[src/rtl/majority_frame_collector.sv]
// majority_frame_collector: serial-to-frame collector with ones count and majority flag.
// Define MAJ_OVERRUN_DROP_EN to drop frames on overrun (bit_ready tied 1) and expose overrun_cnt.
module majority_frame_collector #(
    parameter int WIDTH = 16,
    parameter int CNT_W = 5
) (
    input  logic             clk,
    input  logic             rst_n,
    input  logic             bit_valid,
    input  logic             bit_data,
    output logic             bit_ready,
    input  logic             frame_clear,
    output logic             frame_valid,
    output logic [WIDTH-1:0] frame_data,
    output logic [CNT_W-1:0] frame_ones,
    output logic             frame_major,
    input  logic             frame_ready
`ifdef MAJ_OVERRUN_DROP_EN
    ,
    output logic [7:0]       overrun_cnt
`endif
);
    localparam logic [CNT_W-1:0] HALF = CNT_W'(WIDTH / 2);
    localparam logic [CNT_W-1:0] LAST = CNT_W'(WIDTH - 1);
    typedef enum logic {COLLECT, FULL} state_t;
    state_t           r_state, w_state_nxt;
    logic [CNT_W-1:0] r_cnt, r_ones, r_pend_ones, r_out_ones, w_word_ones;
    logic [WIDTH-1:0] r_asm, r_out_data, w_word;
    logic             r_out_valid, r_out_major;
    logic             w_accept, w_last, w_drain, w_out_free, w_load_new, w_load_pend;
    assign w_accept    = bit_valid && bit_ready && !frame_clear;
    assign w_last      = w_accept && (r_cnt == LAST);
    assign w_word      = {r_asm[WIDTH-2:0], bit_data};
    assign w_word_ones = r_ones + {{(CNT_W-1){1'b0}}, bit_data};
    assign w_drain     = r_out_valid && frame_ready;
    assign w_out_free  = !r_out_valid || w_drain;
    always_ff @(posedge clk or negedge rst_n) begin
        if (!rst_n) r_state <= COLLECT;
        else        r_state <= w_state_nxt;
    end
    always_comb begin
        w_state_nxt = r_state;
`ifndef MAJ_OVERRUN_DROP_EN
        if (r_state == COLLECT) w_state_nxt = (w_last && !w_out_free) ? FULL : COLLECT;
        else if (frame_clear || w_drain) w_state_nxt = COLLECT;
`endif
    end
    always_comb begin
`ifdef MAJ_OVERRUN_DROP_EN
        bit_ready = 1'b1;
`else
        bit_ready = (r_state == COLLECT);
`endif
        w_load_new  = w_last && w_out_free;
        w_load_pend = (r_state == FULL) && w_drain && !frame_clear;
    end
    // The assembly register doubles as the pending-frame store while in FULL.
    always_ff @(posedge clk or negedge rst_n) begin
        if (!rst_n) begin
            r_cnt       <= '0;
            r_ones      <= '0;
            r_asm       <= '0;
            r_pend_ones <= '0;
            r_out_valid <= 1'b0;
            r_out_data  <= '0;
            r_out_ones  <= '0;
            r_out_major <= 1'b0;
        end else begin
            if (frame_clear) begin
                r_cnt  <= '0;
                r_ones <= '0;
            end else if (w_accept) begin
                r_asm  <= w_word;
                r_cnt  <= w_last ? '0 : r_cnt + CNT_W'(1);
                r_ones <= w_last ? '0 : w_word_ones;
                if (w_last) r_pend_ones <= w_word_ones;
            end
            if (w_load_new) begin
                r_out_valid <= 1'b1;
                r_out_data  <= w_word;
                r_out_ones  <= w_word_ones;
                r_out_major <= w_word_ones > HALF;
            end else if (w_load_pend) begin
                r_out_valid <= 1'b1;
                r_out_data  <= r_asm;
                r_out_ones  <= r_pend_ones;
                r_out_major <= r_pend_ones > HALF;
            end else if (w_drain) begin
                r_out_valid <= 1'b0;
            end
        end
    end
`ifdef MAJ_OVERRUN_DROP_EN
    logic [7:0] r_overrun;
    always_ff @(posedge clk or negedge rst_n) begin
        if (!rst_n) r_overrun <= '0;
        else if (w_last && !w_out_free && r_overrun != 8'hFF) r_overrun <= r_overrun + 8'd1;
    end
    assign overrun_cnt = r_overrun;
`endif
    assign frame_valid = r_out_valid;
    assign frame_data  = r_out_data;
    assign frame_ones  = r_out_ones;
    assign frame_major = r_out_major;
endmodule

[config.mk]
export PLATFORM = asap7
export DESIGN_NAME = majority_frame_collector
export DESIGN_NICKNAME = d
export VERILOG_FILES = /design/src/rtl/majority_frame_collector.sv
export SDC_FILE = /design/constraint.sdc
export NUM_CORES = 1
export LEC_CHECK = 0
export ABC_AREA = 1
export BUFFER_PORTS_ARGS = -buffer_cell BUFx2_ASAP7_75t_R
export CORE_MARGIN = 1
export CORE_UTILIZATION = 24
export CORNER = TC
export DETAILED_ROUTE_END_ITERATION = 10
export PLACE_DENSITY = 0.45
export SETUP_SLACK_MARGIN = 40.0
export SYNTH_ARGS = -nofsm -noshare
export SYNTH_HDL_FRONTEND = slang
export SYNTH_SLANG_ARGS = --single-unit
[constraint.sdc]
# times in ps, capacitances in fF
create_clock -name clk -period 270 [get_ports clk]
set_input_delay 13.5 -clock clk [delete_from_list [all_inputs] [get_ports clk]]
set_output_delay 13.5 -clock clk [all_outputs]
set_load 1 [all_outputs]
# Word-level counts from Yosys, hierarchy flattened
# Index checks and enable logic that the tools add are counted.
# W data, S select, Z words.
[word_totals] register_bits=55 in_bits=6
[classes] add_sub_neg=2 n_lt_le_gt_ge=2 eq_ne=1 muxes=18 n_bitwise=2 reduce_logical=18
[ops] operator="$mux W5" n=8
[ops] operator="$mux W16" n=2
[ops] operator="$gt A5 B4 Y1 const B" n=2
[ops] operator="$logic_and A1 B1 Y1" n=8
[ops] operator="$mux W1" n=8
[ops] operator="$add A5 B1 Y5" n=1
[ops] operator="$add A5 B1 Y5 const B" n=1
[ops] operator="$eq A5 B4 Y1 const B" n=1
[ops] operator="$reduce_bool A2 Y1" n=2
[ops] operator="$logic_not A1 Y1" n=3
[ops] operator="$reduce_and A3 Y1" n=1
[ops] operator="$reduce_bool A3 Y1" n=1
[ops] operator="$logic_or A1 B1 Y1" n=2
[ops] operator="$not A1 Y1" n=2
[ops] operator="$reduce_and A2 Y1" n=1

# Depth between registers and ports, before layout
# Gate-level depths: netlist (run 1).
[logic_depth] depth_word=7 mapped_depth=8

# Worst setup path after synthesis (run 1)
# No wires, ideal clock.
[synth_timing] path_kind="register to register" startpoint="register r_state" endpoint="register r_out_data[10] (netlist: frame_data[10])" setup_time_ps=26.9 arrival_time_ps=234.6 required_time_ps=243.1 path_slack_ps=8.5 path_stages_with_launch=8 path_cell_list="DFFASRHQNx1 > AND2x4 > NAND2x2 > NOR2x2 > NAND2x2 > OAI21x1 > BUFx2 > OAI21x1"
[synth_via] elab_chain_len=6 elab_cells_between_ends=9 classes_between="mux (1); bitwise (1); reduce/logical (7)"
[synth_lines] element="from (decl)" line_no="26" rtl="state_t r_state, w_state_nxt;"
[synth_lines] element="from (signal assigned)" line_no="39" rtl="else r_state <= w_state_nxt;"
[synth_lines] element="$not A1 Y1" line_no="52" rtl="bit_ready = (r_state == COLLECT);"
[synth_lines] element="$logic_and A1 B1 Y1 (2 in series)" line_no="31" rtl="assign w_accept = bit_valid && bit_ready && !frame_clear;"
[synth_lines] element="$logic_and A1 B1 Y1" line_no="32" rtl="assign w_last = w_accept && (r_cnt == LAST);"
[synth_lines] element="$logic_and A1 B1 Y1" line_no="54" rtl="w_load_new = w_last && w_out_free;"
[synth_lines] element="$mux W16 / $reduce_bool A2 Y1 (equally long branches)"
[synth_lines] element="to (signal assigned)" line_no="80" rtl="r_out_data <= w_word;"
[synth_lines] element="to (signal assigned)" line_no="85" rtl="r_out_data <= r_asm;"
[synth_lines] element="to (decl)" line_no="28" rtl="logic [WIDTH-1:0] r_asm, r_out_data, w_word;"
# Parallel ways exist; a longest one is shown, timed or not.
# A chain may end at the register's enable or synchronous reset.

# Worst setup path in the final report (run 1)
[layout_timing] startpoint="register r_state" endpoint="register r_out_ones[2] (netlist: frame_ones[2])"
[layout_via] elab_chain_len=6 elab_cells_between_ends=9 classes_between="mux (1); bitwise (1); reduce/logical (7)"
[layout_lines] element="$not A1 Y1" line_no="52"
[layout_lines] element="$logic_and A1 B1 Y1 (2 in series)" line_no="31"
[layout_lines] element="$logic_and A1 B1 Y1" line_no="32"
[layout_lines] element="$logic_and A1 B1 Y1" line_no="54"
[layout_lines] element="$mux W5 / $reduce_bool A2 Y1 (equally long branches)"
[layout_lines] element="to (signal assigned)" line_no="81" rtl="r_out_ones <= w_word_ones;"
[layout_lines] element="to (signal assigned)" line_no="86" rtl="r_out_ones <= r_pend_ones;"
[layout_lines] element="to (decl)" line_no="27" rtl="logic [CNT_W-1:0] r_cnt, r_ones, r_pend_ones, r_out_ones, w_word_ones;"
# Parallel ways exist; a longest one is shown, timed or not.

==> impl_metrics.toml, run 1 <==
[placement]
place.gp.congestion = 0.531
place_hpwl_um = 565
pre_cts_ws_ps = 12.9
portBuffers = 29

[synth]
ys_types = 26
async_flop_share = 1.00
synth.top_cell.area_share = 0.504
synth.largest_area_cell = "DFFASRHQNx1"
synth_warnings = 1
syn-cell-area_um2 = 41.4
ys_ff_latch = 55
yosysMostFrequentCell = "INVx1"
synthTopCellsByArea = "DFFASRHQNx1 50%, AOI22x1 6.7%, INVx1 6.6%, NOR2x1 6.6%, OAI21x1 6.5%"
yosysSeqAreaShare = 0.504
synthCells = 285
synthTopCellsByCount = "62 x INVx1, 55 x DFFASRHQNx1, 31 x NOR2x1"
avgSynthCellArea_um2 = 0.145
ys.flop_type = "DFFASRHQNx1"

[final_layout]
nets = 407
area_growth_pct = 28.8
num-fill-cells = 833
layout-drive-gt1-share = 0.239
antenna-diode-count = 0
register_area_um2 = 20.8
multi_input_comb_area_um2 = 17.1

[sta]
holdWs_ps = 5.59
tns_ps = 0
final.setup.worst_slack_ps = 25.5
hold_viol = 0
rsz0062_at_grt = "yes"
final-setup-viol-count = 0
max_clock_freq_mhz = 4090
tightestPinTransition_ps = 95.7
slew_violations = 0
finalCriticalPeriod_ps = 245
final.period_utilization = 0.906
slew_headroom = 0.701
fin_worst_skew_ps = 4.96

[critical_path]
crit_path_end_kind = "flop"
cp_max_fo = 9
cp-start-kind = "flop"
required_ps = 313
crit_buf_inv = 1
crit_chain = "AND2x4 > NAND2x2 > NOR2x2 > NAND2x2 > OAI21x1 > BUFx4f > OAI21x1"
worst-setup-path-type = "flop to flop"
critPathMaxStageDelay_ps = 68
critPathSlowestCell = "DFFASRHQNx1"
cp_top_family = "simple AND/OR/NAND/NOR gates"
crit_arrival_ps = 288

[clock_network]
clkTransAtPathRegs_ps = 33
numCtsBuffers = 5
h-tree-depth = 2
cts_tree = "built"
cts.sinks = 55
clk_latency_ps = 62
root_buffer = "BUFx4"
clockBufferDepth = 2

[job]
max_cap_viol_count = 0

[drt]
via_per_inst = 5.48
wire_per_inst_um = 1.57
postRouteAntennaNets = 0
finalWirelength_um = 784
drtPass1Iterations = 3
vias = 2731
drt_iter0_drc = 30
drcViolationCount = 0

[global_routing]
grt_pass1_wl_um = 1260
grtUsageTotal = 0.0438
grt_pass1_vias = 2511
grt_max_degree = 36
grt-ovfl-total = 0

[power]
power_density_mw_per_mm2 = 7690
fin_total_pwr_w = 0.000410
p_leak_nw = 44.4
peakVddDrop_uv = 2560

[floorplan]
start_util = 0.244
ios = 30
die_h_um = 15.1
core_area_um2 = 169
num_rows = 48
die_area_um2 = 229
die_x_um = 15.1

[run_status]
status = "finished clean"

[worst_hold_path]
hold_path.class = "primary input to flop"
-- registers in the layout, indices dropped and copies added (netlist names) --
register     cells
frame_ones       5
r_ones           5
r_asm           16
r_cnt            5
frame_data      16
frame_valid      1
frame_major      1
r_state          1
r_pend_ones      5
-- placed cells by master, fill, tap and decap left out, drive strengths merged --
cell       count
NAND2         20
AND2           4
AOI22         19
XNOR2          1
INV           67
NAND3          4
BUF           72
NOR3           2
OA211          1
OAI21         23
AO21          24
AND3           3
AO22           2
OR3            2
DFFASRHQN     55
TIEHI         55
XOR2           2
NOR2          33
AOI21          7
AO32           6
-- worst reg2reg max path: cells and delay by family (launching register included) --
| kind | cells | stage delay (ps) |
|---|---|---|
| and+or+nand+nor | 4 | 84 |
| buffers and inverters | 1 | 35 |
| AOI/OAI and AO/OA | 2 | 39 |
| DFF | 1 | 68 |
-- logic make-up (layout without fill, tap and decap cells) --
| group | after synthesis | count (layout) | share of synthesized area |
|---|---|---|---|
| AOI/OAI and AO/OA | 82 | 82 | 0.228 |
| buffers and inverters | 76 | 139 | 0.0940 |
| and+or+nand+nor | 68 | 68 | 0.161 |
| DFF | 55 | 55 | 0.504 |
| xor gates and xnor gates | 3 | 3 | 0.0116 |
| other | 1 | 55 | 0.00106 |
-- timing repair --
action                     CTS  global route
gates cloned                 0             1
pin swaps                    3             8
resized for setup            9             9
hold buffers                 9             0
setup endpoints to repair   30            28
hold endpoints to repair    27             0
setup buffers                5             6
-- routing by layer --
layer  global-route usage  wire length [µm]  vias to the layer above
M1                      -                 -                     1080
M2                  0.106               355                     1559
M3                 0.0814               377                       70
M4                 0.0123                33                       22
M5                 0.0146                18                        0
M6                      0                 0                        0
M7                      0                 0                        -
-- power by group --
group / internal (W) / switching, W / total, W / leakage, nW
registers: 0.000192 / 0.0000106 / 0.000202 / 9.36
clock network: 0.0000548 / 0.0000848 / 0.000140 / 1.21
logic: 0.0000234 / 0.0000445 / 0.0000679 / 33.9
total: 0.000270 / 0.000140 / 0.000410 / 44.4
-- layout make-up --
cell class                      instances  area share
Sequential cell                        55       0.391
Multi-Input combinational cell        153       0.321
Timing Repair Buffer                   66       0.118
Inverter                               65      0.0547
Tap cell                               96      0.0525
Tie cell                               55      0.0451
Clock buffer                            6      0.0134
Clock inverter                          2     0.00438
-- worst paths after layout --
kind                                from              to  slack (ps)  cells past startpoint
setup / recovery                 r_state   frame_ones[2]          25                      7
hold / removal                 bit_valid        r_cnt[4]           6                      4
setup reg to reg                 r_state   frame_ones[2]          25                      7
hold reg to reg            frame_data[9]   frame_data[9]          55                      1
max in group asynchronous          rst_n   frame_data[5]         216                      5
min in group asynchronous          rst_n  frame_data[14]          12                      5
-- metrics by stage --
stage          cells   util  area [µm²]
2_1_floorplan    339      -        44.0
3_3_place_gp     469  0.292        49.5
3_5_place_dp     469  0.292        49.5
4_1_cts          491  0.308        52.1
5_1_grt          498  0.315        53.3
6_report         498  0.315        53.3
Note: power is estimated with default switching activity, not from simulation.
==> run 2: changes to the inputs <==
--- a/config.mk
+++ b/config.mk
@@ -8,10 +8,10 @@
 export ABC_AREA = 1
 export BUFFER_PORTS_ARGS = -buffer_cell BUFx2_ASAP7_75t_R
 export CORE_MARGIN = 1
-export CORE_UTILIZATION = 24
+export CORE_UTILIZATION = 57
 export CORNER = TC
 export DETAILED_ROUTE_END_ITERATION = 10
-export PLACE_DENSITY = 0.45
+export PLACE_DENSITY = 0.83
 export SETUP_SLACK_MARGIN = 40.0
 export SYNTH_ARGS = -nofsm -noshare
 export SYNTH_HDL_FRONTEND = slang
==> run 2 against run 1 <==
  * Register-to-register slack lost 8 ps
  * Total power shrank 5.2%
  * Routed wire length shrank 1.5%
  * Sequential power is essentially flat
  * First-iteration DRC count grew to 3.0 times the previous value
  * Via count grew 6.0%
  * Die area shrank 52%
  * Final area shrank 0.96%
  * Worst setup slack lost 8.3 ps
  * Global-route usage grew 4.5 points
  * Core utilization grew 43 points
==> impl_metrics.toml, run 2 (same netlist as run 1, synthesis figures left out) <==
[critical_path]
cp_top_family = "simple AND/OR/NAND/NOR gates"
worst-setup-path-type = "flop to flop"
reg2reg_depth = 7
crit_buf_inv = 1
cp_max_fo = 12
required_ps = 310
cp-start-kind = "flop"
critPathSlowestCell = "DFFASRHQNx1"
reg2reg_from = "r_state"
critPathMaxStageDelay_ps = 73
crit_path_end_kind = "flop"
r2r_slack_ps = 17
reg2reg_to = "frame_data[14]"
crit_chain = "AND2x4 > NAND2x2 > NOR2x2 > NAND2x2 > OAI21x1 > BUFx6f > OAI21x1"
crit_path_start = "r_state"
crit_arrival_ps = 292

[final_layout]
area_growth_pct = 27.5
fin_util = 0.744
num-fill-cells = 337
mostFrequentLayoutCells = "62 x INVx1, 55 x DFFASRHQNx1, 55 x TIEHIx1"
antenna-diode-count = 0
layout_commonest_cell = "INVx1"
layout-drive-gt1-share = 0.241
final_cells = 472
nets = 415

[drt]
vias = 2895
drcViolationCount = 0
m2Wirelength_um = 267
drt_iter0_drc = 90
postRouteAntennaNets = 0
drtPass1Iterations = 2
finalWirelength_um = 772
wl_m4_um = 68
dr_wl_m3_um = 423
via_per_inst = 6.13
wire_per_inst_um = 1.64

[global_routing]
grt_pass1_vias = 2761
grt_pass1_wl_um = 1270
grt_max_degree = 36
grtUsageTotal = 0.0891
grt-ovfl-total = 0

[floorplan]
num_rows = 31
die_x_um = 10.5
ios = 30
core_area_um2 = 71.0
die_h_um = 10.5
start_util = 0.583
die_area_um2 = 111

[clock_network]
h-tree-depth = 2
cts_tree = "built"
clockBufferDepth = 2
cts.sinks = 55
clk_latency_ps = 61
clkTransAtPathRegs_ps = 49
root_buffer = "BUFx2"
numCtsBuffers = 5

[power]
power_density_mw_per_mm2 = 7350
p_clk_frac = 0.302
fin_total_pwr_w = 0.000388
switchingPower_w = 0.000135
combinationalPowerShare = 0.178
internal_power_w = 0.000253
p_leak_nw = 46.4
peakVddDrop_uv = 2690
swShare = 0.348
p_seq_frac = 0.520

[worst_hold_path]
hp-start = "frame_clear"
hold_path.class = "primary input to flop"
hold_depth = 4
worstHoldEndpoint = "r_ones[2]"

[sta]
slew_violations = 0
finalCriticalPeriod_ps = 253
final-setup-viol-count = 0
tns_ps = 0
tightestPinTransition_ps = 104
fin_worst_skew_ps = 8.22
slew_headroom = 0.675
final.period_utilization = 0.937
rsz0062_at_grt = "yes"
max_clock_freq_mhz = 3950
hold_viol = 0

[placement]
place_hpwl_um = 517
portBuffers = 29
place.gp.congestion = 0.510
dp.cells = 432

[run_status]
status = "finished clean"

[job]
max_cap_viol_count = 0
==> run 2: cell count changes in the layout (fill, tap and decap cells not counted), sizes merged <==
cell	delta
BUF	+8
==> run 2: how the worst max path moves through the flow <==
stage                           to  slack [ps]  cells after the start
CTS                 frame_data[12]          20                      8
floorplan            frame_data[3]          14                      8
global placement    frame_data[13]          14                      7
detailed placement  frame_data[14]           7                      7
finish              frame_data[14]          17                      7
global route           frame_major          11                      8
==> run 2: power groups by stage <==
stage / Combinational (W) / Sequential [W] / Clock, W
global route: 0.0000725 / 0.000203 / 0.000125
detailed placement: 0.0000629 / 0.000209 / 0
finish: 0.0000690 / 0.000202 / 0.000117
floorplan: 0.0000507 / 0.000208 / 0
global placement: 0.0000621 / 0.000209 / 0
CTS: 0.0000673 / 0.000202 / 0.000118
==> run 2: repair_timing <==
action                                  CTS  global route
hold endpoints to repair                 28             0
endpoints found under the setup margin   28            32
hold buffers                             10             0
gates cloned                              3             0
setup buffers                            15             4
pin swaps                                22             8
resized for setup                        10             1
==> run 2: per-layer routing <==
layer,track usage,part of all wire,vias up
M5,0.0180,0.017,0
M6,0,0,0
M3,0.196,0.55,166
M2,0.191,0.35,1613
M4,0.0268,0.088,19
M1,-,-,1097
M7,0,0,-
==> run 2: metrics by stage <==
| step | area (µm²) | hold WS [ps] | worst slack (ps) |
|---|---|---|---|
| 6_report | 52.8 | 3.88 | 17.1 |
| 5_1_grt | 52.8 | 2.42 | 10.5 |
| 4_1_cts | 52.4 | 1.80 | 19.6 |
| 3_5_place_dp | 48.4 | 35.3 | 7.47 |
| 3_3_place_gp | 48.4 | 34.4 | 13.6 |
| 2_1_floorplan | 44.0 | -7.66 | 13.8 |
==> run 2: cell type report <==
cell class / count / area, µm² / area share
tie: 55 / 2.41 / 0.0456
inverter: 65 / 2.90 / 0.0550
clock buffer: 6 / 0.569 / 0.0108
clock inverter: 2 / 0.175 / 0.00331
multi-input combinational: 153 / 16.7 / 0.317
sequential: 55 / 20.8 / 0.395
timing repair buffer: 74 / 7.36 / 0.139
tap: 62 / 1.81 / 0.0342
==> run 2: tightest hold or removal path, cell delays in order <==
cell and delay, ps:
BUFx2 13, BUFx2 19, INVx2 13, AO32x1 26
==> run 3: changes to the inputs <==
==> constraint.sdc (replaced) <==
# times in ps, capacitances in fF
create_clock -name clk -period 311 [get_ports clk]
set_input_delay 15.55 -clock clk [delete_from_list [all_inputs] [get_ports clk]]
set_output_delay 15.55 -clock clk [all_outputs]
set_load 1 [all_outputs]
==> run 3 against run 2 <==
  * Flip-flop and latch count stayed put
  * Final area shrank 5.8%
  * Count of clock-buffer cells in the layout stayed put
  * Clock power is 15% lower
  * Combinational power fell by 18%
  * Critical path type unchanged
  * Largest cell class unchanged
  * Largest power group unchanged
  * Highest routed layer unchanged
==> impl_metrics.toml, run 3 (same netlist as run 1, synthesis figures left out) <==
[worst_hold_path]
hold_depth = 3
worstHoldEndpoint = "r_cnt[1]"
hp-start = "bit_valid"
hold_path.class = "primary input to flop"

[power]
swShare = 0.350
fin_total_pwr_w = 0.000331
peakVddDrop_uv = 1840
internal_power_w = 0.000215
combinationalPowerShare = 0.170
p_leak_nw = 39.1
switchingPower_w = 0.000116
p_clk_frac = 0.300
p_seq_frac = 0.530
power_density_mw_per_mm2 = 6650

[critical_path]
reg2reg_to = "frame_data[15]"
reg2reg_from = "frame_valid"
cp-start-kind = "flop"
cp_max_fo = 15
worst-setup-path-type = "flop to flop"
reg2reg_depth = 7
crit_path_end_kind = "flop"
crit_arrival_ps = 304
required_ps = 352
crit_path_start = "frame_valid"
r2r_slack_ps = 47

[placement]
placed_area_um2 = 47.4
dp.cells = 426
portBuffers = 29
place_hpwl_um = 496
place.gp.congestion = 0.504

[final_layout]
nets = 393
final_cell_area_um2 = 49.7
antenna-diode-count = 0
layout-drive-gt1-share = 0.196
num-fill-cells = 368
layout_commonest_cell = "INVx1"
final_cells = 450
mostFrequentLayoutCells = "62 x INVx1, 55 x DFFASRHQNx1, 55 x TIEHIx1"
area_growth_pct = 20.1

[drt]
finalWirelength_um = 674
postRouteAntennaNets = 0
via_per_inst = 6.11
drcViolationCount = 0
drtPass1Iterations = 2
drt_iter0_drc = 35
vias = 2748
wire_per_inst_um = 1.50

[floorplan]
die_h_um = 10.5
num_rows = 31
die_x_um = 10.5
die_area_um2 = 111
ios = 30
start_util = 0.583
core_area_um2 = 71.0

[clock_network]
clkTransAtPathRegs_ps = 50
clk_latency_ps = 60
cts_tree = "built"
root_buffer = "BUFx2"
clockBufferDepth = 2
numCtsBuffers = 5
cts.sinks = 55
h-tree-depth = 2

[sta]
fin_worst_skew_ps = 6.66
final.period_utilization = 0.848
finalCriticalPeriod_ps = 264
tns_ps = 0
final-setup-viol-count = 0
rsz0062_at_grt = "no"
tightestPinTransition_ps = 245
slew_headroom = 0.235
slew_violations = 0
hold_viol = 0
max_clock_freq_mhz = 3790
holdWs_ps = 1.89

[job]
max_cap_viol_count = 0

[global_routing]
grt-ovfl-total = 0
grt_pass1_wl_um = 1140
grt_pass1_vias = 2587
grt_max_degree = 56
grtUsageTotal = 0.0779

[run_status]
status = "finished clean"
-- run 3: changes by cell type in the layout (fill, tap and decap cells not counted), sizes merged --
cell | previous run | this run
BUF | 80 | 58
-- run 3: layer usage --
layer,wire (µm),up-vias,GRT usage
M4,43,20,0.0209
M3,370,113,0.178
M2,244,1562,0.160
M5,16,0,0.0180
M7,0,-,0
M6,0,0,0
M1,-,1053,-
-- run 3: layout make-up --
class	instances	area, µm²	area share
Tie cell	55	2.41	0.0484
Tap cell	62	1.81	0.0364
Timing Repair Buffer	52	4.37	0.0880
Inverter	65	2.90	0.0583
Sequential cell	55	20.8	0.419
Multi-Input combinational cell	153	16.7	0.335
Clock buffer	6	0.539	0.0108
Clock inverter	2	0.190	0.00381
-- run 3: critical path: stages, from the launching register on --
cell         delay, ps
DFFASRHQNx1         73
INVx1               20
NAND2x1             13
OR3x1               39
INVx3               26
BUFx6f              34
AOI22x1             20
OAI21x1             11
-- run 3: worst max path at each step --
stage / to / slack, ps
CTS: frame_data[4] / 41
floorplan: frame_data[10] / 49
global placement: frame_major / 40
detailed placement: frame_data[15] / 36
finish: frame_data[15] / 47
global route: frame_data[15] / 41
-- run 3: power groups by stage --
stage / Clock, W / Sequential [W] / Combinational, W
5_1_grt: 0.000105 / 0.000176 / 0.0000597
2_1_floorplan: 0 / 0.000180 / 0.0000441
4_1_cts: 0.0000999 / 0.000175 / 0.0000558
3_5_place_dp: 0 / 0.000182 / 0.0000532
3_3_place_gp: 0 / 0.000181 / 0.0000525
6_report: 0.0000991 / 0.000175 / 0.0000564
-- run 3: what timing repair did --
item	4_1_cts	5_1_grt
endpoints found under the setup margin	19	20
hold buffers	7	0
setup buffers	3	6
pin swaps	0	1
resized for setup	1	6
hold endpoints to repair	9	0
-- run 3: through the flow --
step           setup slack, ps   util
6_report                  47.4  0.701
5_1_grt                   41.3  0.701
4_1_cts                   40.9  0.691
3_5_place_dp              36.3  0.668
3_3_place_gp              39.7  0.668
2_1_floorplan             49.5      -
